This design was run with modified .lib files in place of the original ASAP7 PDK's. Gate delays, capacitances and power were changed (see the excerpt below), so these are not the results of the original ASAP7. The PDK's .lef, .gds and wire RC files are unchanged.

===== config.mk =====
export PLATFORM = asap7
export DESIGN_NAME = paced_rr_arbiter
export DESIGN_NICKNAME = d
export VERILOG_FILES = /design/src/rtl/paced_arb_pkg.sv /design/src/rtl/paced_rr_arbiter_rr_pick.sv /design/src/rtl/paced_rr_arbiter.sv
export SDC_FILE = /design/constraint.sdc
export NUM_CORES = 1
export LEC_CHECK = 0
export BUFFER_PORTS_ARGS = -buffer_cell BUFx2_ASAP7_75t_R
export CORE_MARGIN = 1
export CORE_UTILIZATION = 61
export CORNER = WC
export CTS_BUF_LIST = BUFx4_ASAP7_75t_R
export CTS_CLUSTER_DIAMETER = 20
export DETAILED_ROUTE_END_ITERATION = 10
export PLACE_DENSITY = 0.89
export SYNTH_ARGS = -nofsm -noshare
export SYNTH_HDL_FRONTEND = slang
export SYNTH_SLANG_ARGS = --single-unit
export WC_NLDM_LIB_FILES = /design/modified/asap7sc7p5t_AO_RVT_SS_nldm_211120.lib /design/modified/asap7sc7p5t_INVBUF_RVT_SS_nldm_220122.lib /design/modified/asap7sc7p5t_OA_RVT_SS_nldm_211120.lib /design/modified/asap7sc7p5t_SIMPLE_RVT_SS_nldm_211120.lib /design/modified/asap7sc7p5t_SEQ_RVT_SS_nldm_220123.lib

===== constraint.sdc =====
# times in ps, capacitances in fF
create_clock -name clock_port -period 800 [get_ports clock_port]
set_clock_uncertainty 10 [all_clocks]
set_input_delay 160 -clock clock_port [delete_from_list [all_inputs] [get_ports clock_port]]
set_output_delay 160 -clock clock_port [all_outputs]
set_load 1 [all_outputs]

===== src/rtl/paced_arb_pkg.sv =====
// Shared types and width helpers for the paced round-robin arbiter.
package paced_arb_pkg;

  typedef enum logic [1:0] {
    PACE,
    ARB,
    HOLD
  } arb_state_e;

  // Counter width able to hold 0..max_wait.
  function automatic int unsigned cnt_width(input int unsigned max_wait);
    return (max_wait > 0) ? $clog2(max_wait + 1) : 1;
  endfunction

  // Index width for n items, never narrower than one bit.
  function automatic int unsigned idx_width(input int unsigned n);
    return (n > 1) ? $clog2(n) : 1;
  endfunction

endpackage


===== src/rtl/paced_rr_arbiter_rr_pick.sv =====
// Combinational rotate-priority picker: first set request at or above rr_ptr, wrapping.
module rr_pick #(
  parameter int unsigned NUM_REQ = 4,
  parameter int unsigned IDX_W   = 2
) (
  input  logic [NUM_REQ-1:0] req,
  input  logic [IDX_W-1:0]   rr_ptr,
  output logic [IDX_W-1:0]   idx,
  output logic               any
);

  logic [NUM_REQ-1:0] req_rot;
  logic [IDX_W-1:0]   offset;
  logic [IDX_W:0]     idx_sum;

  // Rotate so rr_ptr sits at bit 0, find the lowest set bit, rotate the index back.
  always_comb begin
    req_rot = NUM_REQ'({req, req} >> rr_ptr);
    offset  = '0;
    any     = 1'b0;
    for (int i = NUM_REQ - 1; i >= 0; i--) begin
      if (req_rot[i]) begin
        offset = IDX_W'(i);
        any    = 1'b1;
      end
    end
    idx_sum = {1'b0, rr_ptr} + {1'b0, offset};
    if (idx_sum >= (IDX_W + 1)'(NUM_REQ)) begin
      idx_sum = idx_sum - (IDX_W + 1)'(NUM_REQ);
    end
    idx = idx_sum[IDX_W-1:0];
  end

endmodule


===== src/rtl/paced_rr_arbiter.sv =====
// Round-robin arbiter feeding one paced ready/valid channel. After each transfer the
// channel idles for cfg_wait cycles. Optional burst mode: PACED_ARB_BURST_EN.
module paced_rr_arbiter #(
  parameter int unsigned NUM_REQ    = 4,
  parameter int unsigned DATA_WIDTH = 8,
  parameter int unsigned MAX_WAIT   = 7,
  parameter int unsigned BURST_LEN  = 4
) (
  input  logic                            clock_port,
  input  logic                            reset_port,
  input  logic [NUM_REQ*DATA_WIDTH-1:0]   in_data,
  input  logic [NUM_REQ-1:0]              in_valid,
  output logic [NUM_REQ-1:0]              in_ready,
  output logic [DATA_WIDTH-1:0]           out_data,
  output logic                            out_valid,
  input  logic                            out_ready,
  output logic [$clog2(NUM_REQ)-1:0]      out_source,
  input  logic [$clog2(MAX_WAIT+1)-1:0]   cfg_wait
);

  import paced_arb_pkg::*;

  localparam int unsigned        CNT_W    = cnt_width(MAX_WAIT);
  localparam int unsigned        IDX_W    = idx_width(NUM_REQ);
  localparam logic [CNT_W-1:0]   CNT_MAX  = CNT_W'(MAX_WAIT);
  localparam logic [IDX_W-1:0]   IDX_LAST = IDX_W'(NUM_REQ - 1);

  if (NUM_REQ < 2 || NUM_REQ > 16 || BURST_LEN < 1) begin : g_param_check
    $error("paced_rr_arbiter: unsupported parameter value");
  end

  arb_state_e       state_q, state_d;
  logic [CNT_W-1:0] wait_cnt_q, wait_cnt_d;
  logic [IDX_W-1:0] rr_ptr_q, rr_ptr_d;
  logic [IDX_W-1:0] lock_idx_q, lock_idx_d;

  logic [IDX_W-1:0] pick_idx;
  logic             pick_any;
  logic [IDX_W-1:0] grant;
  logic             locked;
  logic             xfer;
  logic             wait_done;
  logic             wait_done_nxt;
  logic             burst_cont;    // transfer that keeps the current burst going
  logic             pace_restart;  // grant released: restart pacing and rotate

  rr_pick #(
    .NUM_REQ (NUM_REQ),
    .IDX_W   (IDX_W)
  ) u_rr_pick (
    .req    (in_valid),
    .rr_ptr (rr_ptr_q),
    .idx    (pick_idx),
    .any    (pick_any)
  );

`ifdef PACED_ARB_BURST_EN
  localparam int unsigned      BCNT_W     = idx_width(BURST_LEN);
  localparam logic [BCNT_W-1:0] BURST_LAST = BCNT_W'(BURST_LEN - 1);

  logic [BCNT_W-1:0] burst_cnt_q, burst_cnt_d;
  logic              burst_lock_q, burst_lock_d;
  logic              burst_drop;

  // Burst continues on a transfer below the length limit; ends on limit or dropped valid.
  always_comb begin
    burst_cont   = xfer && (burst_cnt_q < BURST_LAST);
    burst_drop   = burst_lock_q && (state_q != PACE) && !in_valid[lock_idx_q];
    pace_restart = (xfer && !burst_cont) || burst_drop;
    burst_cnt_d  = burst_cnt_q;
    burst_lock_d = burst_lock_q;
    if (pace_restart) begin
      burst_cnt_d  = '0;
      burst_lock_d = 1'b0;
    end else if (burst_cont) begin
      burst_cnt_d  = burst_cnt_q + BCNT_W'(1);
      burst_lock_d = 1'b1;
    end
  end

  // Burst bookkeeping registers.
  always_ff @(posedge clock_port or posedge reset_port) begin
    if (reset_port) begin
      burst_cnt_q  <= '0;
      burst_lock_q <= 1'b0;
    end else begin
      burst_cnt_q  <= burst_cnt_d;
      burst_lock_q <= burst_lock_d;
    end
  end

  assign locked = (state_q == HOLD) || burst_lock_q;
`else
  assign burst_cont   = 1'b0;
  assign pace_restart = xfer;
  assign locked       = (state_q == HOLD);
`endif

  // Grant selection, handshake outputs and payload mux (all combinational).
  always_comb begin
    grant = locked ? lock_idx_q : pick_idx;
    unique case (state_q)
      ARB:     out_valid = locked ? in_valid[lock_idx_q] : pick_any;
      HOLD:    out_valid = in_valid[lock_idx_q];
      default: out_valid = 1'b0;
    endcase
    in_ready = '0;
    out_data = '0;
    for (int i = 0; i < NUM_REQ; i++) begin
      if (grant == IDX_W'(i)) begin
        out_data    = in_data[i*DATA_WIDTH +: DATA_WIDTH];
        in_ready[i] = (state_q != PACE) && out_ready;
      end
    end
    out_source = (state_q == PACE) ? '0 : grant;
    xfer       = out_valid && out_ready;
  end

  // Gap counter; wait_done_nxt looks one cycle ahead so a gap of N gives period N+1.
  always_comb begin
    wait_done  = (wait_cnt_q >= cfg_wait);
    wait_cnt_d = wait_cnt_q;
    if (pace_restart) begin
      wait_cnt_d = '0;
    end else if (!wait_done && (wait_cnt_q != CNT_MAX)) begin
      wait_cnt_d = wait_cnt_q + CNT_W'(1);
    end
    wait_done_nxt = (wait_cnt_d >= cfg_wait);
  end

  // Next-state logic, grant lock and round-robin pointer update.
  always_comb begin
    state_d    = state_q;
    lock_idx_d = lock_idx_q;
    rr_ptr_d   = rr_ptr_q;
    if (pace_restart) begin
      rr_ptr_d = (grant == IDX_LAST) ? '0 : grant + IDX_W'(1);
    end
    unique case (state_q)
      PACE: begin
        if (wait_done_nxt) state_d = ARB;
      end
      ARB: begin
        if (pace_restart) begin
          state_d = wait_done_nxt ? ARB : PACE;
        end else if (burst_cont) begin
          lock_idx_d = grant;
        end else if (out_valid && !out_ready) begin
          state_d    = HOLD;
          lock_idx_d = grant;
        end
      end
      HOLD: begin
        if (pace_restart) begin
          state_d = wait_done_nxt ? ARB : PACE;
        end else if (burst_cont) begin
          state_d    = ARB;
          lock_idx_d = grant;
        end else if (!in_valid[lock_idx_q]) begin
          // Producer withdrew its request: no transfer, re-arbitrate.
          state_d = ARB;
        end
      end
      default: state_d = PACE;
    endcase
  end

  // State, counter and pointer registers.
  always_ff @(posedge clock_port or posedge reset_port) begin
    if (reset_port) begin
      state_q    <= PACE;
      wait_cnt_q <= '0;
      rr_ptr_q   <= '0;
      lock_idx_q <= '0;
    end else begin
      state_q    <= state_d;
      wait_cnt_q <= wait_cnt_d;
      rr_ptr_q   <= rr_ptr_d;
      lock_idx_q <= lock_idx_d;
    end
  end

endmodule

===== asap7_excerpts/config.mk =====
# Some lines of asap7/config.mk
# The design's config.mk overrides what is set with ?=.
export DONT_USE_CELLS          = *x1p*_ASAP7* *xp*_ASAP7*
export DONT_USE_CELLS          += SDF* ICG*
export MIN_ROUTING_LAYER       ?= M2
export MIN_CLK_ROUTING_LAYER   ?= M4
export MAX_ROUTING_LAYER       ?= M7

===== asap7_excerpts/tech.lef =====
# Some lines of asap7/lef/asap7_tech_1x_201209.lef
LAYER M1
  TYPE ROUTING ;
  DIRECTION VERTICAL ;
  PITCH 0.036 ;
  WIDTH 0.018 ;
END M1
LAYER M2
  TYPE ROUTING ;
  DIRECTION HORIZONTAL ;
  WIDTH 0.018 ;
  PITCH 0.045 0.036 ;
END M2
LAYER M3
  TYPE ROUTING ;
  DIRECTION VERTICAL ;
  PITCH 0.036 ;
  WIDTH 0.018 ;
END M3
LAYER M4
  TYPE ROUTING ;
  DIRECTION HORIZONTAL ;
  PITCH 0.048 ;
  WIDTH 0.024 ;
END M4
LAYER M5
  TYPE ROUTING ;
  DIRECTION VERTICAL ;
  PITCH 0.048 ;
  WIDTH 0.024 ;
END M5
LAYER M6
  TYPE ROUTING ;
  DIRECTION HORIZONTAL ;
  PITCH 0.064 ;
  WIDTH 0.032 ;
END M6
LAYER M7
  TYPE ROUTING ;
  DIRECTION VERTICAL ;
  PITCH 0.064 ;
  WIDTH 0.032 ;
  TYPE ROUTING ;
  DIRECTION VERTICAL ;
END M7
# Some lines of asap7/lef/asap7sc7p5t_28_R_1x_220121a.lef
SITE asap7sc7p5t
  CLASS CORE ;
  SIZE 0.054 BY 0.270 ;
END asap7sc7p5t

===== asap7_excerpts/setRC.tcl =====
# Some lines of asap7/setRC.tcl
# kohm/um and fF/um, for estimates until the routed wires are extracted.
set_layer_rc -layer M2 -resistance 4.62311E-02 -capacitance 1.84542E-01
set_layer_rc -layer M3 -resistance 3.63251E-02 -capacitance 1.53955E-01
set_layer_rc -layer M4 -resistance 2.03083E-02 -capacitance 1.89434E-01
set_layer_rc -layer M5 -resistance 1.93005E-02 -capacitance 1.71593E-01
set_layer_rc -layer M6 -resistance 1.18619E-02 -capacitance 1.76146E-01
set_layer_rc -layer M7 -resistance 1.25311E-02 -capacitance 1.47030E-01
set_wire_rc -signal -resistance 3.23151E-02 -capacitance 1.73323E-01
set_wire_rc -clock -resistance 5.13971E-02 -capacitance 1.44549E-01

===== asap7_excerpts/modified/cells.lib =====
/* Modified .lib (not the original ASAP7 values) */
/* An excerpt, not the whole library; the values are the modified ones that the flow read. Cells:
   for some kinds of gate, the type with the most total area after synthesis (run 1). Some cells of
   the worst setup path after synthesis (run 1) are included. Some of that path's arcs have their
   delay table, with only the index points near the path's slews and loads. Of an arc's conditions,
   only those that set its delay on the path are kept. Further tables are examples, with their first
   few index points only. All files have the units and conditions of the first. Everything else is
   left out. */
/* /design/modified/asap7sc7p5t_AO_RVT_SS_nldm_211120.lib (modified) */
library (asap7sc7p5t_AO_RVT_SS_nldm_211120) {
  delay_model : table_lookup;
  capacitive_load_unit (1,ff);
  leakage_power_unit : "1pW";
  time_unit : "1ps";
  voltage_unit : "1V";
  input_threshold_pct_fall : 50;
  input_threshold_pct_rise : 50;
  nom_voltage : 0.63;
  output_threshold_pct_fall : 50;
  output_threshold_pct_rise : 50;
  slew_lower_threshold_pct_fall : 10;
  slew_lower_threshold_pct_rise : 10;
  slew_upper_threshold_pct_fall : 90;
  slew_upper_threshold_pct_rise : 90;
  lu_table_template (delay_template_7x7_x1) {
    variable_1 : input_net_transition;
    variable_2 : total_output_net_capacitance;
  }
  cell (AO21x1_ASAP7_75t_R) {
    area : 0.08748;
    leakage_power () {
      value : 989.253;
    }
    pin (Y) {
      direction : output;
      function : "(A1 * A2) + (B)";
    }
    pin (A1) {
      direction : input;
      capacitance : 0.627697;
    }
    pin (A2) {
      direction : input;
      capacitance : 0.644467;
    }
    pin (B) {
      direction : input;
      capacitance : 0.645552;
    }
  }
  cell (AOI221x1_ASAP7_75t_R) {
    area : 0.20412;
    pin (Y) {
      direction : output;
      function : "(!A1 * !B1 * !C) + (!A1 * !B2 * !C) + (!A2 * !B1 * !C) + (!A2 * !B2 * !C)";
      timing () {
        related_pin : "B1";
        timing_sense : negative_unate;
        timing_type : combinational;
        when : "(A1 * !A2 * B2 * !C)";
        cell_fall (delay_template_7x7_x1) {
          index_1 ("20, 40, 80");
          index_2 ("2.88, 5.76, 11.52");
          values ( \
            "31.5071, 50.2175, 87.3185", \
            "36.456, 55.1892, 92.3202", \
            "47.0317, 65.7373, 102.626" \
          );
        }
      }
    }
    pin (A1) {
      direction : input;
      capacitance : 1.00148;
    }
    pin (A2) {
      direction : input;
      capacitance : 0.946388;
    }
    pin (B1) {
      direction : input;
      capacitance : 1.003;
    }
    pin (B2) {
      direction : input;
      capacitance : 0.954324;
    }
    pin (C) {
      direction : input;
      capacitance : 0.996278;
    }
  }
}
/* /design/modified/asap7sc7p5t_INVBUF_RVT_SS_nldm_220122.lib (modified) */
library (asap7sc7p5t_INVBUF_RVT_SS_nldm_211120) {
  lu_table_template (delay_template_7x7_x1) {
    variable_1 : input_net_transition;
    variable_2 : total_output_net_capacitance;
  }
  cell (BUFx2_ASAP7_75t_R) {
    area : 0.0729;
    leakage_power () {
      value : 1056.1;
    }
    pin (Y) {
      direction : output;
      function : "A";
    }
    pin (A) {
      direction : input;
      capacitance : 0.592605;
    }
  }
  cell (BUFx3_ASAP7_75t_R) {
    area : 0.08748;
    pin (Y) {
      direction : output;
      function : "A";
      timing () {
        related_pin : "A";
        timing_sense : positive_unate;
        timing_type : combinational;
        cell_fall (delay_template_7x7_x1) {
          index_1 ("40, 80, 160");
          index_2 ("2.88, 5.76");
          values ( \
            "28.6863, 32.7159", \
            "36.4376, 40.6436", \
            "46.5213, 51.1309" \
          );
        }
      }
    }
    pin (A) {
      direction : input;
      capacitance : 0.687617;
    }
  }
  cell (INVx1_ASAP7_75t_R) {
    area : 0.04374;
    leakage_power () {
      value : 664.729;
    }
    pin (Y) {
      direction : output;
      function : "!A";
      timing () {
        related_pin : "A";
        timing_sense : negative_unate;
        timing_type : combinational;
        cell_rise (delay_template_7x7_x1) {
          index_1 ("5, 10");
          index_2 ("0.72, 1.44, 2.88");
          values ( \
            "8.44563, 12.4298, 20.2969", \
            "9.94968, 13.9613, 21.8374" \
          );
        }
      }
    }
    pin (A) {
      direction : input;
      capacitance : 0.567191;
    }
  }
}
/* /design/modified/asap7sc7p5t_OA_RVT_SS_nldm_211120.lib (modified) */
library (asap7sc7p5t_OA_RVT_SS_nldm_211120) {
  lu_table_template (delay_template_7x7_x1) {
    variable_1 : input_net_transition;
    variable_2 : total_output_net_capacitance;
  }
  power_lut_template (power_template_7x7_x1) {
    variable_1 : input_transition_time;
    variable_2 : total_output_net_capacitance;
  }
  cell (OA211x2_ASAP7_75t_R) {
    area : 0.11664;
    pin (Y) {
      direction : output;
      function : "(A1 * B * C) + (A2 * B * C)";
      timing () {
        related_pin : "C";
        timing_sense : positive_unate;
        timing_type : combinational;
        when : "(A1 * A2 * B)";
        cell_fall (delay_template_7x7_x1) {
          index_1 ("10, 20");
          index_2 ("1.44, 2.88");
          values ( \
            "47.218, 52.4318", \
            "50.0123, 55.2348" \
          );
        }
      }
    }
    pin (A1) {
      direction : input;
      capacitance : 0.524921;
    }
    pin (A2) {
      direction : input;
      capacitance : 0.558427;
    }
    pin (B) {
      direction : input;
      capacitance : 0.423333;
    }
    pin (C) {
      direction : input;
      capacitance : 0.435181;
    }
  }
  cell (OA21x2_ASAP7_75t_R) {
    area : 0.10206;
    pin (Y) {
      direction : output;
      function : "(A1 * B) + (A2 * B)";
      timing () {
        related_pin : "B";
        timing_sense : positive_unate;
        timing_type : combinational;
        when : "(A1 * !A2)";
        cell_fall (delay_template_7x7_x1) {
          index_1 ("20, 40");
          index_2 ("1.44, 2.88, 5.76");
          values ( \
            "25.2157, 28.9433, 35.3691", \
            "30.9742, 34.7371, 41.2372" \
          );
        }
      }
    }
    pin (A1) {
      direction : input;
      capacitance : 0.595086;
    }
    pin (A2) {
      direction : input;
      capacitance : 0.629792;
    }
    pin (B) {
      direction : input;
      capacitance : 0.616665;
    }
  }
  cell (OA22x2_ASAP7_75t_R) {
    area : 0.1458;
    leakage_power () {
      value : 1942.45;
    }
    pin (Y) {
      direction : output;
      function : "(A1 * B1) + (A1 * B2) + (A2 * B1) + (A2 * B2)";
      internal_power () {
        related_pin : "B2";
        when : "(!A1 * A2 * !B1)";
        rise_power (power_template_7x7_x1) {
          index_1 ("5, 10, 20");
          index_2 ("1.44, 2.88");
          values ( \
            "0.161309, 0.168273", \
            "0.159241, 0.165924", \
            "0.155864, 0.162277" \
          );
        }
      }
    }
    pin (A1) {
      direction : input;
      capacitance : 0.58639;
    }
    pin (A2) {
      direction : input;
      capacitance : 0.630644;
    }
    pin (B1) {
      direction : input;
      capacitance : 0.53447;
    }
    pin (B2) {
      direction : input;
      capacitance : 0.595474;
    }
  }
  cell (OAI22x1_ASAP7_75t_R) {
    area : 0.1458;
    pin (Y) {
      direction : output;
      function : "(!A1 * !A2) + (!B1 * !B2)";
      timing () {
        related_pin : "B1";
        timing_sense : negative_unate;
        timing_type : combinational;
        when : "(A1 * A2 * !B2)";
        cell_rise (delay_template_7x7_x1) {
          index_1 ("10, 20");
          index_2 ("0.72, 1.44, 2.88, 5.76");
          values ( \
            "15.6732, 19.5164, 27.1432, 42.3355", \
            "17.7772, 21.6185, 29.2957, 44.4816" \
          );
        }
      }
    }
    pin (A1) {
      direction : input;
      capacitance : 1.14419;
    }
    pin (A2) {
      direction : input;
      capacitance : 1.30476;
    }
    pin (B1) {
      direction : input;
      capacitance : 1.0442;
    }
    pin (B2) {
      direction : input;
      capacitance : 1.20463;
    }
  }
}
/* /design/modified/asap7sc7p5t_SIMPLE_RVT_SS_nldm_211120.lib (modified) */
library (asap7sc7p5t_SIMPLE_RVT_SS_nldm_211120) {
  lu_table_template (delay_template_7x7_x1) {
    variable_1 : input_net_transition;
    variable_2 : total_output_net_capacitance;
  }
  power_lut_template (power_template_7x7_x1) {
    variable_1 : input_transition_time;
    variable_2 : total_output_net_capacitance;
  }
  cell (AND3x1_ASAP7_75t_R) {
    area : 0.08748;
    leakage_power () {
      value : 1010.23;
    }
    pin (Y) {
      direction : output;
      function : "(A * B * C)";
      timing () {
        related_pin : "A";
        timing_sense : positive_unate;
        timing_type : combinational;
        cell_rise (delay_template_7x7_x1) {
          index_1 ("5, 10");
          index_2 ("0.72, 1.44, 2.88");
          values ( \
            "37.5411, 44.3703, 56.2181", \
            "38.9581, 45.7472, 57.6288" \
          );
        }
      }
      internal_power () {
        related_pin : "C";
        rise_power (power_template_7x7_x1) {
          index_1 ("5, 10, 20");
          index_2 ("0.72, 1.44, 2.88");
          values ( \
            "0.0969252, 0.100527, 0.10423", \
            "0.0946121, 0.0981338, 0.101834", \
            "0.09139, 0.0946888, 0.098309" \
          );
        }
      }
    }
    pin (A) {
      direction : input;
      capacitance : 0.735215;
    }
    pin (B) {
      direction : input;
      capacitance : 0.684918;
    }
    pin (C) {
      direction : input;
      capacitance : 0.68386;
    }
  }
  cell (MAJx2_ASAP7_75t_R) {
    area : 0.13122;
    leakage_power () {
      value : 2609.93;
    }
    pin (Y) {
      direction : output;
      function : "(A * B) + (A * C) + (B * C)";
      timing () {
        related_pin : "A";
        timing_sense : positive_unate;
        timing_type : combinational;
        cell_rise (delay_template_7x7_x1) {
          index_1 ("5, 10, 20");
          index_2 ("1.44, 2.88");
          values ( \
            "33.6126, 39.8555", \
            "35.2295, 41.455", \
            "38.6184, 44.8303" \
          );
        }
      }
    }
    pin (A) {
      direction : input;
      capacitance : 0.806026;
    }
    pin (B) {
      direction : input;
      capacitance : 1.51703;
    }
    pin (C) {
      direction : input;
      capacitance : 1.2798;
    }
  }
  cell (NAND2x1_ASAP7_75t_R) {
    area : 0.08748;
    leakage_power () {
      value : 581.343;
    }
    pin (Y) {
      direction : output;
      function : "(!A) + (!B)";
      timing () {
        related_pin : "A";
        timing_sense : negative_unate;
        timing_type : combinational;
        cell_rise (delay_template_7x7_x1) {
          index_1 ("5, 10, 20");
          index_2 ("0.72, 1.44, 2.88");
          values ( \
            "12.077, 15.9064, 23.4039", \
            "13.4035, 17.2658, 24.7945", \
            "16.2578, 20.0966, 27.6255" \
          );
        }
      }
    }
    pin (A) {
      direction : input;
      capacitance : 1.29486;
    }
    pin (B) {
      direction : input;
      capacitance : 1.29422;
    }
  }
  cell (NOR2x1_ASAP7_75t_R) {
    area : 0.08748;
    leakage_power () {
      value : 757.417;
    }
    pin (Y) {
      direction : output;
      function : "(!A * !B)";
      timing () {
        related_pin : "A";
        timing_sense : negative_unate;
        timing_type : combinational;
        cell_rise (delay_template_7x7_x1) {
          index_1 ("5, 10, 20");
          index_2 ("0.72, 1.44, 2.88");
          values ( \
            "16.3153, 21.7559, 32.5184", \
            "18.2249, 23.7058, 34.5125", \
            "21.5306, 27.0525, 37.925" \
          );
        }
      }
    }
    pin (A) {
      direction : input;
      capacitance : 0.902597;
    }
    pin (B) {
      direction : input;
      capacitance : 0.917428;
    }
  }
  cell (OR2x2_ASAP7_75t_R) {
    area : 0.08748;
    pin (Y) {
      direction : output;
      function : "(A) + (B)";
      timing () {
        related_pin : "B";
        timing_sense : positive_unate;
        timing_type : combinational;
        cell_fall (delay_template_7x7_x1) {
          index_1 ("5, 10, 20, 40");
          index_2 ("1.44, 2.88, 5.76");
          values ( \
            "37.5057, 43.1272, 52.4281", \
            "38.8494, 44.4892, 53.7877", \
            "41.8985, 47.5515, 56.8518", \
            "48.6391, 54.2474, 63.4985" \
          );
        }
      }
    }
    pin (A) {
      direction : input;
      capacitance : 0.501416;
    }
    pin (B) {
      direction : input;
      capacitance : 0.51603;
    }
  }
  cell (OR5x1_ASAP7_75t_R) {
    area : 0.11664;
    leakage_power () {
      value : 750.745;
    }
    pin (Y) {
      direction : output;
      function : "(A) + (B) + (C) + (D) + (E)";
      timing () {
        related_pin : "C";
        timing_sense : positive_unate;
        timing_type : combinational;
        cell_fall (delay_template_7x7_x1) {
          index_1 ("10, 20");
          index_2 ("0.72, 1.44");
          values ( \
            "73.7371, 81.3875", \
            "75.7394, 83.3701" \
          );
        }
      }
    }
    pin (A) {
      direction : input;
      capacitance : 0.512041;
    }
    pin (B) {
      direction : input;
      capacitance : 0.460823;
    }
    pin (C) {
      direction : input;
      capacitance : 0.459186;
    }
    pin (D) {
      direction : input;
      capacitance : 0.460542;
    }
    pin (E) {
      direction : input;
      capacitance : 0.49997;
    }
  }
  cell (TIEHIx1_ASAP7_75t_R) {
    area : 0.04374;
    leakage_power () {
      value : 0.812534;
    }
    pin (H) {
      direction : output;
      function : "1";
    }
  }
}
/* /design/modified/asap7sc7p5t_SEQ_RVT_SS_nldm_220123.lib (modified) */
library (asap7sc7p5t_SEQ_RVT_SS_nldm_220123) {
  lu_table_template (delay_template_7x7) {
    variable_1 : input_net_transition;
    variable_2 : total_output_net_capacitance;
  }
  power_lut_template (passive_power_template_7x1) {
    variable_1 : input_transition_time;
  }
  cell (DFFASRHQNx1_ASAP7_75t_R) {
    area : 0.37908;
    leakage_power () {
      value : 3403.73;
    }
    pin (QN) {
      direction : output;
      function : "IQN";
      timing () {
        related_pin : "CLK";
        timing_sense : non_unate;
        timing_type : rising_edge;
        cell_rise (delay_template_7x7) {
          index_1 ("5, 10, 20");
          index_2 ("0.72, 1.44, 2.88");
          values ( \
            "82.9522, 91.8961, 106.727", \
            "84.9784, 93.9385, 108.765", \
            "89.0685, 98.0372, 112.866" \
          );
        }
      }
    }
    pin (CLK) {
      direction : input;
      capacitance : 0.507759;
      internal_power () {
        when : "(!D * !RESETN * !SETN * !QN)";
        rise_power (passive_power_template_7x1) {
          index_1 ("5, 10");
          values ( \
            "0.377837, 0.375039" \
          );
        }
      }
    }
    pin (D) {
      direction : input;
      capacitance : 0.617539;
    }
    pin (RESETN) {
      direction : input;
      capacitance : 0.823709;
    }
    pin (SETN) {
      direction : input;
      capacitance : 1.2009;
    }
    ff (IQN,IQNN) {
      clear : "!SETN";
      clocked_on : "CLK";
      next_state : "!D";
      preset : "!RESETN";
    }
  }
}

(results with the modified .lib)
=== Word-level counts from Yosys, hierarchy flattened ===
Cells that the tools add are included.

* Register bits: 9
* Output and inout port bits: 15
* Word-level logic and storage cells: 66
* Input port bits: 42

* Reduce and logical (&&, ||, !) cells: 11
* Shift operators: 1
* $add $sub $neg: 4
* Order comparisons: 4
* Equal/unequal tests: 9
* Bitwise operators: 1
* Mux-type cells: 32

{| class="wikitable"
|+ Operator list
! cell !! number
|-
| $mux W8 || 4
|-
| $mux W2 || 13
|-
| $mux W1 || 10
|-
| $ne A3 B3 Y1 const B || 3
|-
| $shr A8 B2 Y4 || 1
|-
| $eq A2 B2 Y1 const B || 3
|-
| $ge A3 B3 Y1 || 2
|-
| $mux W3 || 2
|-
| $pmux W2 S3 || 1
|-
| $reduce_and A3 Y1 || 2
|-
| $eq A2 B1 Y1 const B || 2
|-
| $logic_and A1 B1 Y1 || 4
|-
| $logic_not A2 Y1 || 2
|-
| $add A2 B2 Y3 || 1
|-
| $add A3 B1 Y3 const B || 1
|-
| $ge A3 B3 Y1 const B || 1
|-
| $lt A2 B3 Y1 const B || 1
|-
| $add A2 B1 Y2 const B || 1
|-
| $bmux W1 S2 || 1
|-
| $logic_not A1 Y1 || 2
|-
| $ne A2 B2 Y1 const B || 1
|-
| $pmux W1 S2 || 1
|-
| $reduce_bool A2 Y1 || 1
|-
| $sub A2 B1 Y2 const B || 1
|-
| $not A1 Y1 || 1
|}

=== Longest topological paths before layout ===
Gate-level depths: netlist (run 1).

* Depth after elaboration: 14
* Depth in mapped cells: 9
* Gate-level depth less buffers: 7

=== Hierarchy ===
From an unflattened synthesis (run 1), not the netlist that was laid out.

* Cell total of the unflattened synthesis: 169
* Area total of the unflattened synthesis: 18.050 µm²

{| class="wikitable"
|+ By module, submodules not included
! module !! times used !! area an instance (µm²) !! seq. area each (µm²) !! cells an instance
|-
| paced_rr_arbiter || 1 || 16.446 || 3.412 || 153
|-
| rr_pick || 1 || 1.604 || 0.000 || 16
|}

=== Worst setup path before layout (run 1) ===
OpenSTA, ideal clock, no wires.

* Kind: input to output
* Start point: in in_valid[3]
* End point: out out_data[1]
* Stages: 8
* Buffers on the path: 2
* Path slack: 162.9 ps
* Arrival time: 467.1 ps
* Data required time: 630.0 ps
* Cells stage by stage: BUFx6f OR2x2 OAI22x1 AOI221x1 BUFx3 OA211x2 OR5x1 OA21x2

* Longest elaborated chain between the ends: 14
* Elaborated cells on any way between the ends: 18
* Classes of those cells: 2 x add/sub; 1 x order compare; 3 x eq/ne; 1 x shift; 10 x mux; 1 x reduce/logical

{| class="wikitable"
|+ RTL lines
! element !! RTL line !! text
|-
| start: declaration || paced_rr_arbiter.sv:12 || <nowiki>input logic [NUM_REQ-1:0] in_valid,</nowiki>
|-
| $shr A8 B2 Y4 (*) || paced_rr_arbiter_rr_pick.sv:18 || <nowiki>req_rot = NUM_REQ'({req, req} >> rr_ptr);</nowiki>
|-
| $mux W2 (3 in a row) || paced_rr_arbiter_rr_pick.sv:22 || <nowiki>if (req_rot[i]) begin</nowiki>
|-
| $mux W2 (*) || paced_rr_arbiter_rr_pick.sv:22 ||
|-
| $add A2 B2 Y3 (*) || paced_rr_arbiter_rr_pick.sv:27 || <nowiki>idx_sum = {1'b0, rr_ptr} + {1'b0, offset};</nowiki>
|-
| $ge A3 B3 Y1 or $sub A2 B1 Y2 (tied branches) || paced_rr_arbiter_rr_pick.sv:28, paced_rr_arbiter_rr_pick.sv:29 ||
|-
| $mux W2 (*) || paced_rr_arbiter_rr_pick.sv:28 || <nowiki>if (idx_sum >= (IDX_W + 1)'(NUM_REQ)) begin</nowiki>
|-
| $mux W2 (*) || paced_rr_arbiter.sv:101 || <nowiki>grant = locked ? lock_idx_q : pick_idx;</nowiki>
|-
| $logic_not A2 Y1 || paced_rr_arbiter.sv:110 || <nowiki>if (grant == IDX_W'(i)) begin</nowiki>
|-
| $mux W8 (3 in a row) || paced_rr_arbiter.sv:110 ||
|-
| $mux W8 (*) || paced_rr_arbiter.sv:110 ||
|-
| end: declaration || paced_rr_arbiter.sv:14 || <nowiki>output logic [DATA_WIDTH-1:0] out_data,</nowiki>
|}

Every way passes the cells marked *; elsewhere a longest branch is shown, timed or not.

=== Worst setup path after layout (run 1) ===
* Start point: reg rr_ptr_q[0]
* End point: out in_ready[1]

* Longest elaborated chain between the ends: 11
* Elaborated cells on any way between the ends: 12
* Classes of those cells: 2 x add/sub; 1 x order compare; 1 x eq/ne; 1 x shift; 7 x mux

{| class="wikitable"
|+ RTL lines
! element !! RTL line !! text
|-
| start: declaration || paced_rr_arbiter.sv:34 || <nowiki>logic [IDX_W-1:0] rr_ptr_q, rr_ptr_d;</nowiki>
|-
| start signal: assignment || paced_rr_arbiter.sv:178 || <nowiki>rr_ptr_q <= rr_ptr_d;</nowiki>
|-
| $shr A8 B2 Y4 || paced_rr_arbiter_rr_pick.sv:18 ||
|-
| $mux W2 (4 in a row) || paced_rr_arbiter_rr_pick.sv:22 ||
|-
| $add A2 B2 Y3 (*) || paced_rr_arbiter_rr_pick.sv:27 ||
|-
| $ge A3 B3 Y1 or $sub A2 B1 Y2 (tied branches) || paced_rr_arbiter_rr_pick.sv:28, paced_rr_arbiter_rr_pick.sv:29 ||
|-
| $mux W2 (*) || paced_rr_arbiter_rr_pick.sv:28 ||
|-
| $mux W2 (*) || paced_rr_arbiter.sv:101 ||
|-
| $eq A2 B1 Y1 (*) || paced_rr_arbiter.sv:110 ||
|-
| $mux W1 (*) || paced_rr_arbiter.sv:110 ||
|-
| end: declaration || paced_rr_arbiter.sv:13 || <nowiki>output logic [NUM_REQ-1:0] in_ready,</nowiki>
|}

Marks and branches as above.

=== Use of the excerpt's cells after synthesis (run 1) ===
{| class="wikitable"
|+ Cells by type
! cell !! number !! area of all instances (µm²)
|-
| AND3x1 || 101 || 8.835
|-
| DFFASRHQNx1 || 9 || 3.412
|-
| OA22x2 || 18 || 2.624
|-
| OA211x2 || 20 || 2.333
|-
| OA21x2 || 16 || 1.633
|-
| BUFx2 || 22 || 1.604
|-
| OR5x1 || 9 || 1.050
|-
| NAND2x1 || 9 || 0.787
|-
| AO21x1 || 8 || 0.700
|-
| INVx1 || 13 || 0.569
|-
| BUFx3 || 6 || 0.525
|-
| MAJx2 || 4 || 0.525
|-
| NOR2x1 || 4 || 0.350
|-
| AOI221x1 || 1 || 0.204
|-
| OAI22x1 || 1 || 0.146
|-
| OR2x2 || 1 || 0.087
|-
| TIEHIx1 || 1 || 0.044
|-
| other types (20) || 53 || 6.167
|-
| total || 296 || 31.595
|}

=== Cell delays on the worst setup path before layout (run 1) ===
OpenSTA, ideal clock, no wires.

* Kind: input to output
* Input arrival: 160.0 ps

{| class="wikitable"
|+ Arcs
! cell !! arc !! transitions !! input slew (ps) !! fanout !! load (fF) !! arc delay (ps)
|-
| BUFx6f || A to Y || fall to fall || 0.0 || 9 || 7.24 || 18.8
|-
| OR2x2 || B to Y || fall to fall || 13.8 || 1 || 1.04 || 38.4
|-
| OAI22x1 || B1 to Y || fall to rise || 19.0 || 2 || 1.58 || 22.2
|-
| AOI221x1 || B1 to Y || rise to fall || 34.4 || 9 || 4.35 || 44.6
|-
| BUFx3 || A to Y || fall to fall || 73.4 || 10 || 4.49 || 37.5
|-
| OA211x2 || C to Y || fall to fall || 17.5 || 1 || 0.46 || 45.8
|-
| OR5x1 || C to Y || fall to fall || 16.2 || 1 || 0.61 || 73.8
|-
| OA21x2 || B to Y || fall to fall || 26.9 || 1 || 1.00 || 26.1
|}

* Arrival time: 467.1 ps
* Data required time: 630.0 ps
* Path slack: 162.9 ps

(results with the modified .lib)
==> results of run 1 <==
-- Yosys cell counts, types with 2 or more instances --
cell type	count
OA22x2	18
BUFx6f	2
AND4x2	2
AOI21x1	2
NAND2x1	9
AO221x1	3
INVx1	13
OA211x2	20
AO21x1	8
OR3x1	3
DFFASRHQNx1	9
MAJx2	4
OA31x2	2
INVx3	2
AND3x1	101
OR5x1	9
AND4x1	3
AND2x2	12
NOR2x1	4
BUFx3	6
BUFx2	22
OR4x1	10
AOI211x1	3
OA21x2	16
-- through the flow --
step	power (uW)	worst slack [ps]	std cells	hold WS, ps	area, sq um
after detailed placement	286	90.2	387	108	35.5
after CTS	299	49.3	391	109	35.9
after global routing	309	31.8	391	113	35.9
after floorplan	257	163	304	102	31.9
after global placement	283	92.5	387	109	35.5
final	301	43.7	391	110	35.9
-- metal layers --
metal  routed length (microns)  up-vias
M4                         110       52
M7                           0        -
M6                           0        0
M1                           -     1216
M5                          39        0
M2                         247     1640
M3                         374      332
-- cell type report --
class,count,area [sq um]
Clock inverter,1,0.0437
Tap cell,52,1.52
Tie cell,9,0.394
Multi-Input combinational cell,238,24.7
Inverter,17,0.889
Sequential cell,9,3.41
Fill cell,307,14.2
Clock buffer,3,0.306
Timing Repair Buffer,62,4.59
-- state kept, by name, indices dropped and copies added, names as in the netlist --
register    flops
state_q         2
rr_ptr_q        2
wait_cnt_q      3
lock_idx_q      2
-- logic make-up (layout without fill, tap and decap cells) --
kind of cell    count (synthesis)  count (layout)  share of synthesized area, %
other cells                     1               9                         0.138
compound gates                 78              78                          31.3
flops                           9               9                          10.8
buf+inv                        48              83                          10.8
fa+ha+maj                       4               4                          1.66
simple gates                  156             156                          45.2
-- report_power, final --
part / total [uW] / leakage [uW] / internal [uW] / switching, uW
Clock: 12.6 / 0.00310 / 8.53 / 4.10
Combinational: 246 / 0.250 / 140 / 105
Sequential: 42.9 / 0.0189 / 32.1 / 10.8
Total: 301 / 0.272 / 181 / 120
-- final timing paths --
path,startpoint,to,slack [ps],cells after the start
worst max-delay path,rr_ptr_q[0],in_ready[1],44,7
worst min-delay path,wait_cnt_q[2],wait_cnt_q[2],110,1
worst max register to register,rr_ptr_q[0],rr_ptr_q[1],248,6
worst min register to register,wait_cnt_q[2],wait_cnt_q[2],110,1
max in group asynchronous,reset_port,rr_ptr_q[1],635,2
min in group asynchronous,reset_port,rr_ptr_q[0],117,2
==> results.json, run 1 <==
{
  "cp_max_fo": 37,
  "clk_pin_slew_ps": 17,
  "syn_to_final_growth_pct": 13.5,
  "vias_per_cell": 8.29,
  "rows": 26,
  "dr_total_vias": 3240,
  "die-area_sq_um": 84.6,
  "overflow": 0,
  "ys_async_sr_fraction_pct": 100,
  "grt_first_pass_wirelength_mm": 1.25,
  "cpMaxStageDelayCell": "DFFASRHQNx1",
  "setup_viol": 0,
  "crit_path_end_kind": "output port",
  "rsz0062_at_grt": "no",
  "drtIter0Drc": 146,
  "htree_levels": 1,
  "cp_cell_sequence": "BUFx3, INVx6, AO221x1, OA21x2, OA31x2, AND4x2, BUFx2",
  "synth_flop_cell": "DFFASRHQNx1",
  "tightest_slew_ps": 181,
  "synth_top_cell_area_share_pct": 28.0,
  "maxCapViolations": 0,
  "ys_warn_count": 1,
  "slew_headroom_pct": 43.4,
  "nNetsFinal": 382,
  "grt.total_usage_pct": 10.9,
  "start_util_pct": 63.1,
  "io_buffer_count": 56,
  "yosysUniqueCellTypes": 37,
  "cts_tree": "done",
  "period_minus_slack_ps": 756,
  "post_cts_resized": 0,
  "crit_arrival_ps": 586,
  "synth_top_area_cell": "AND3x1",
  "ctsHoldBuffers": 0,
  "postLayoutCoreUtil_pct": 71.7,
  "synth_area_leaders": "AND3x1 (28%), DFFASRHQNx1 (11%), OA22x2 (8.3%), OA211x2 (7.4%), OA21x2 (5.2%)",
  "use_m3_pct": 21.2,
  "dr.pass1.iters": 4,
  "hold_class": "reg2reg",
  "diodes": 0,
  "path_class": "reg2out",
  "static-leakage-power_uw": 0.272,
  "fin_tns_setup_ps": 0,
  "final_cell_mix": "AND3x1 (101), BUFx2 (59), OA211x2 (20), OA22x2 (18), OA21x2 (16)",
  "fmax_mhz": 1320,
  "grt_pass1_vias": 2794,
  "drive_gt1_share_pct": 43.1,
  "finalMaxSlewViolations": 0,
  "wl_microns": 772,
  "critical_path_required_ps": 630,
  "cp.buffers_inverters": 3,
  "final.period_utilization_pct": 94.5,
  "ys_seq_elements": 9,
  "synthesis.area_sq_um": 31.6,
  "cts_setup_buffers": 0,
  "die_y_microns": 9.20,
  "core_sq_um": 50.0,
  "max_stage_delay_ps": 142,
  "final_common_cell": "AND3x1",
  "drc": 0,
  "dp_hpwl_microns": 545,
  "busiest_layer": "M2",
  "max-vdd-ir-drop_mv": 1.85,
  "powerDensity_nw_per_um2": 8400,
  "status": "finished, final reports clean",
  "ant_nets": 0,
  "numCtsBuffers": 3,
  "grt_use_m2_pct": 25.2,
  "seq_area_frac_synth_pct": 10.8,
  "grt_use_m4_pct": 2.43,
  "critPathTopFamily": "compound AO/OA/AOI/OAI gates",
  "hold_viol_final": 0,
  "syn-instance-count": 296,
  "clockRootBuffer": "BUFx4",
  "cts.sinks": 9,
  "wl_per_cell_microns": 1.97,
  "grt_max_degree": 67,
  "io_pins": 57,
  "syn_avg_cell_area_sq_um": 0.107,
  "gp_congestion": 0.564,
  "clk_path_buf_depth": 2,
  "start_kind": "register",
  "clock_latency_ps": 48,
  "fp.dieW_microns": 9.20
}
(Power assumes the default switching activity.)
==> inputs of run 2 (changes only) <==
--- a/constraint.sdc
+++ b/constraint.sdc
@@ -5,2 +5,2 @@
 set_output_delay 160 -clock clock_port [all_outputs]
-set_load 1 [all_outputs]
+set_load 10 [all_outputs]
(results with the modified .lib)
==> results.json, run 2 (synthesized netlist as in run 1, its figures left out) <==
{
  "max-vdd-ir-drop_mv": 2.28,
  "setup_ws_ps": 44.4,
  "final_cell_mix": "AND3x1 (101), BUFx2 (59), OA211x2 (20), OA22x2 (18), OA21x2 (16)",
  "cp_max_fo": 42,
  "clock_latency_ps": 48,
  "setup_viol": 0,
  "drtIter0Drc": 122,
  "wl_microns": 742,
  "finalMaxSlewViolations": 0,
  "fp.dieW_microns": 9.20,
  "fmax_mhz": 1320,
  "clk_pin_slew_ps": 16,
  "nNetsFinal": 382,
  "diodes": 0,
  "io_pins": 57,
  "gp_congestion": 0.539,
  "grt_first_pass_wirelength_mm": 1.20,
  "period_minus_slack_ps": 756,
  "ant_nets": 0,
  "start_util_pct": 63.1,
  "io_buffer_count": 56,
  "static-leakage-power_uw": 0.275,
  "total_power_uw": 352,
  "post_cts_resized": 0,
  "core_sq_um": 50.0,
  "fillers": 281,
  "overflow": 0,
  "crit_arrival_ps": 586,
  "seq_area_sq_um": 3.41,
  "grt_max_degree": 67,
  "ctsHoldBuffers": 0,
  "grt.total_usage_pct": 10.3,
  "cts_setup_buffers": 0,
  "maxCapViolations": 0,
  "drive_gt1_share_pct": 43.1,
  "fin_tns_setup_ps": 0,
  "largest_register_ffs": 3,
  "hold_viol_final": 0,
  "top_register": "wait_cnt_q",
  "die_y_microns": 9.20,
  "final_common_cell": "AND3x1",
  "vias_per_cell": 8.14,
  "die-area_sq_um": 84.6,
  "status": "finished, final reports clean",
  "clockRootBuffer": "BUFx4",
  "rrSetupSlack_ps": 273,
  "dr.pass1.iters": 4,
  "stdcell_count": 391,
  "clk_path_buf_depth": 2,
  "cpMaxStageDelayCell": "DFFASRHQNx1",
  "hold_class": "reg2reg",
  "max_stage_delay_ps": 103,
  "syn_to_final_growth_pct": 14.0,
  "grt_pass1_vias": 2777,
  "dp_hpwl_microns": 536,
  "rows": 26,
  "drc": 0,
  "numCtsBuffers": 3,
  "path_class": "reg2out",
  "start_kind": "register",
  "wl_per_cell_microns": 1.90,
  "rsz0062_at_grt": "no",
  "cp_cell_sequence": "BUFx6f, OR2x2, OAI22x1, AO221x1, OA21x2, OA31x2, AND4x2, BUFx2",
  "holdWs_ps": 111,
  "multi_input_area_sq_um": 24.7,
  "crit_path_end_kind": "output port",
  "htree_levels": 1,
  "final.period_utilization_pct": 94.4,
  "place_inst": 387,
  "cts_tree": "done",
  "slew_headroom_pct": 45.8,
  "dr_total_vias": 3182,
  "powerDensity_nw_per_um2": 9770,
  "critical_path_required_ps": 630,
  "tightest_slew_ps": 174,
  "cts.sinks": 9,
  "pre_cts_slack_ps": 71.4
}
==> run 2: cell types whose count changed in the layout (fill, tap and decap cells not counted) <==
cell    change
BUFx6f      +3
BUFx5       -1
BUFx3       -2
==> run 2: worst paths after layout <==
check / startpoint / end / cells past startpoint
worst max-delay path: rr_ptr_q[0] / in_ready[1] / 8
max in group asynchronous: reset_port / rr_ptr_q[1] / 2
worst min-delay path: wait_cnt_q[2] / wait_cnt_q[2] / 1
min in group asynchronous: reset_port / rr_ptr_q[0] / 2
worst min register to register: wait_cnt_q[2] / wait_cnt_q[2] / 1
worst max register to register: rr_ptr_q[0] / rr_ptr_q[1] / 7
==> run 2: worst max-delay path, delay by kind of cell (launching register included) <==
family	cells	cell delay, ps
AOI/OAI and AO/OA	4	219
and+or+nand+nor	2	115
buffers and inverters	2	85
DFF	1	103
==> run 2: cell type report <==
class | instances | share of cell area (%)
clock buffer | 3 | 0.850
clock inverter | 1 | 0.121
inverter | 17 | 2.47
multi-input combinational | 238 | 68.6
sequential | 9 | 9.47
tap | 52 | 4.21
tie | 9 | 1.09
timing repair buffer | 62 | 13.2
==> run 2: stage by stage <==
stage,cell area [sq um],util [%]
final,36.0,72.0
after global routing,36.0,72.0
after CTS,36.0,72.0
after detailed placement,35.7,71.3
after global placement,35.7,71.3
after floorplan,31.9,-
==> run 2: power by group <==
| group | switching (uW) | leakage (uW) | internal [uW] | total (uW) |
|---|---|---|---|---|
| Sequential | 10.1 | 0.0189 | 32.1 | 42.2 |
| Clock | 3.97 | 0.00310 | 8.53 | 12.5 |
| Combinational | 155 | 0.253 | 142 | 297 |
==> run 2: layer usage <==
layer	global-route usage, %	vias to the layer above	routed length (microns)	part of all wire, %
M1	-	1216	-	-
M2	22.6	1658	239	32
M5	3.48	0	35	4.7
M6	0	0	0	0
M7	0	-	0	0
M3	20.6	269	363	49
M4	3.23	39	103	14
==> inputs of run 3 (changes only) <==
Settings changed: CORE_UTILIZATION 61 to 57, PLACE_DENSITY 0.89 to 0.84.
Clock period 800 ps to 780 ps, I/O delays scaled along.
(results with the modified .lib)
==> results.json, run 3 (synthesized netlist as in run 1, its figures left out) <==
{
  "cp.buffers_inverters": 3,
  "clk_path_buf_depth": 2,
  "timing.rr.start": "state_q[1]",
  "io_buffer_count": 56,
  "io_pins": 57,
  "crit_path_end_kind": "output port",
  "clock_latency_ps": 49,
  "rrSetupSlack_ps": 243,
  "final.period_utilization_pct": 96.1,
  "fin_tns_setup_ps": 0,
  "pre_cts_slack_ps": 69.8,
  "cpMaxStageDelayCell": "DFFASRHQNx1",
  "crit_start": "state_q[1]",
  "dr_total_vias": 3203,
  "grt_pass1_vias": 2824,
  "period_minus_slack_ps": 749,
  "m3WireLength_microns": 377,
  "start_kind": "register",
  "clockRootBuffer": "BUFx4",
  "seqPwrFrac_pct": 11.9,
  "dp_hpwl_microns": 563,
  "wl_per_cell_microns": 2.01,
  "final_cell_mix": "AND3x1 (101), BUFx2 (62), OA211x2 (20), OA22x2 (18), OA21x2 (16)",
  "rsz0062_at_grt": "no",
  "hold_class": "in2async",
  "max-vdd-ir-drop_mv": 2.14,
  "diodes": 0,
  "wl_m2_microns": 259,
  "hold_viol_final": 0,
  "cp_cell_sequence": "INVx2, NAND2x1, BUFx3, AND3x1, AOI21x1, OR5x1, OA21x2, BUFx2",
  "cts_setup_buffers": 0,
  "static-leakage-power_uw": 0.274,
  "dr.pass1.iters": 3,
  "overflow": 0,
  "htree_levels": 1,
  "total_power_uw": 363,
  "cp_max_fo": 38,
  "clk_pin_slew_ps": 19,
  "post_cts_resized": 0,
  "slew_headroom_pct": 52.2,
  "setup_viol": 0,
  "die-area_sq_um": 89.2,
  "maxCapViolations": 0,
  "clkPwrFrac_pct": 3.9,
  "wl_microns": 792,
  "drive_gt1_share_pct": 43.7,
  "fillers": 335,
  "max_stage_delay_ps": 139,
  "numCtsBuffers": 3,
  "tightest_slew_ps": 153,
  "critical_path_required_ps": 614,
  "fmax_mhz": 1330,
  "top_register": "wait_cnt_q",
  "largest_register_ffs": 3,
  "vias_per_cell": 8.11,
  "power.net_switching_uw": 175,
  "holdWs_ps": 110,
  "ant_nets": 0,
  "rows": 27,
  "cts.sinks": 9,
  "seq_area_sq_um": 3.41,
  "nNetsFinal": 384,
  "setup_ws_ps": 30.6,
  "final_common_cell": "AND3x1",
  "drtIter0Drc": 106,
  "core_sq_um": 53.9,
  "fp.dieW_microns": 9.45,
  "finalMaxSlewViolations": 0,
  "combPwrFrac_pct": 84.2,
  "status": "finished, final reports clean",
  "netSwitchingFraction_pct": 48.3,
  "gp_congestion": 0.554,
  "grt.total_usage_pct": 10.6,
  "cts_tree": "done",
  "syn_to_final_growth_pct": 14.2,
  "critPathTopFamily": "simple AND/OR/NAND/NOR gates",
  "die_y_microns": 9.45,
  "grt_first_pass_wirelength_mm": 1.25,
  "grt_max_degree": 43,
  "intPower_uw": 187,
  "path_class": "reg2out",
  "start_util_pct": 58.6,
  "powerDensity_nw_per_um2": 10100,
  "wl_m4_microns": 119,
  "multi_input_area_sq_um": 24.7,
  "drc": 0,
  "ctsHoldBuffers": 0,
  "crit_arrival_ps": 583
}
[run 3: power by group through the flow]
stage | clock network [uW] | registers, uW | logic, uW
detailed placement | 0 | 43.3 | 303
finish | 14.2 | 43.1 | 306
CTS | 14.2 | 42.9 | 304
global route | 14.7 | 43.6 | 313
floorplan | 0 | 40.4 | 275
global placement | 0 | 43.1 | 301
[run 3: area by class of cell]
type | count | area share (%)
multi-input cells | 238 | 68.5
repair buffers | 64 | 13.1
clock inverters | 1 | 0.202
clock buffers | 3 | 0.848
tie cells | 9 | 1.09
inverters | 17 | 2.46
flip-flops and latches | 9 | 9.45
well taps | 54 | 4.36
[run 3: metrics by stage]
| stage | instance area, sq um | utilization [%] | instances |
|---|---|---|---|
| floorplan | 31.9 | - | 304 |
| global placement | 35.7 | 66.2 | 391 |
| detailed placement | 35.7 | 66.2 | 391 |
| CTS | 36.1 | 66.9 | 395 |
| global route | 36.1 | 66.9 | 395 |
| finish | 36.1 | 66.9 | 395 |
[run 3: path summary, 6_finish.rpt]
check                                end  depth (start not counted)
min in group clock_port    wait_cnt_q[2]                          1
hold / removal             wait_cnt_q[1]                          2
max in group asynchronous  lock_idx_q[1]                          2
hold reg to reg            wait_cnt_q[2]                          1
setup / recovery             out_data[4]                          8
setup reg to reg             rr_ptr_q[1]                          8
[run 3: metal layers]
metal  global-route usage [%]  vias up  part of all wire [%]
M1                          -     1220                     -
M5                       3.00        0                   4.4
M7                          0        -                     0
M3                       20.8      302                    48
M2                       24.3     1646                    33
M4                       3.10       35                    15
M6                          0        0                     0
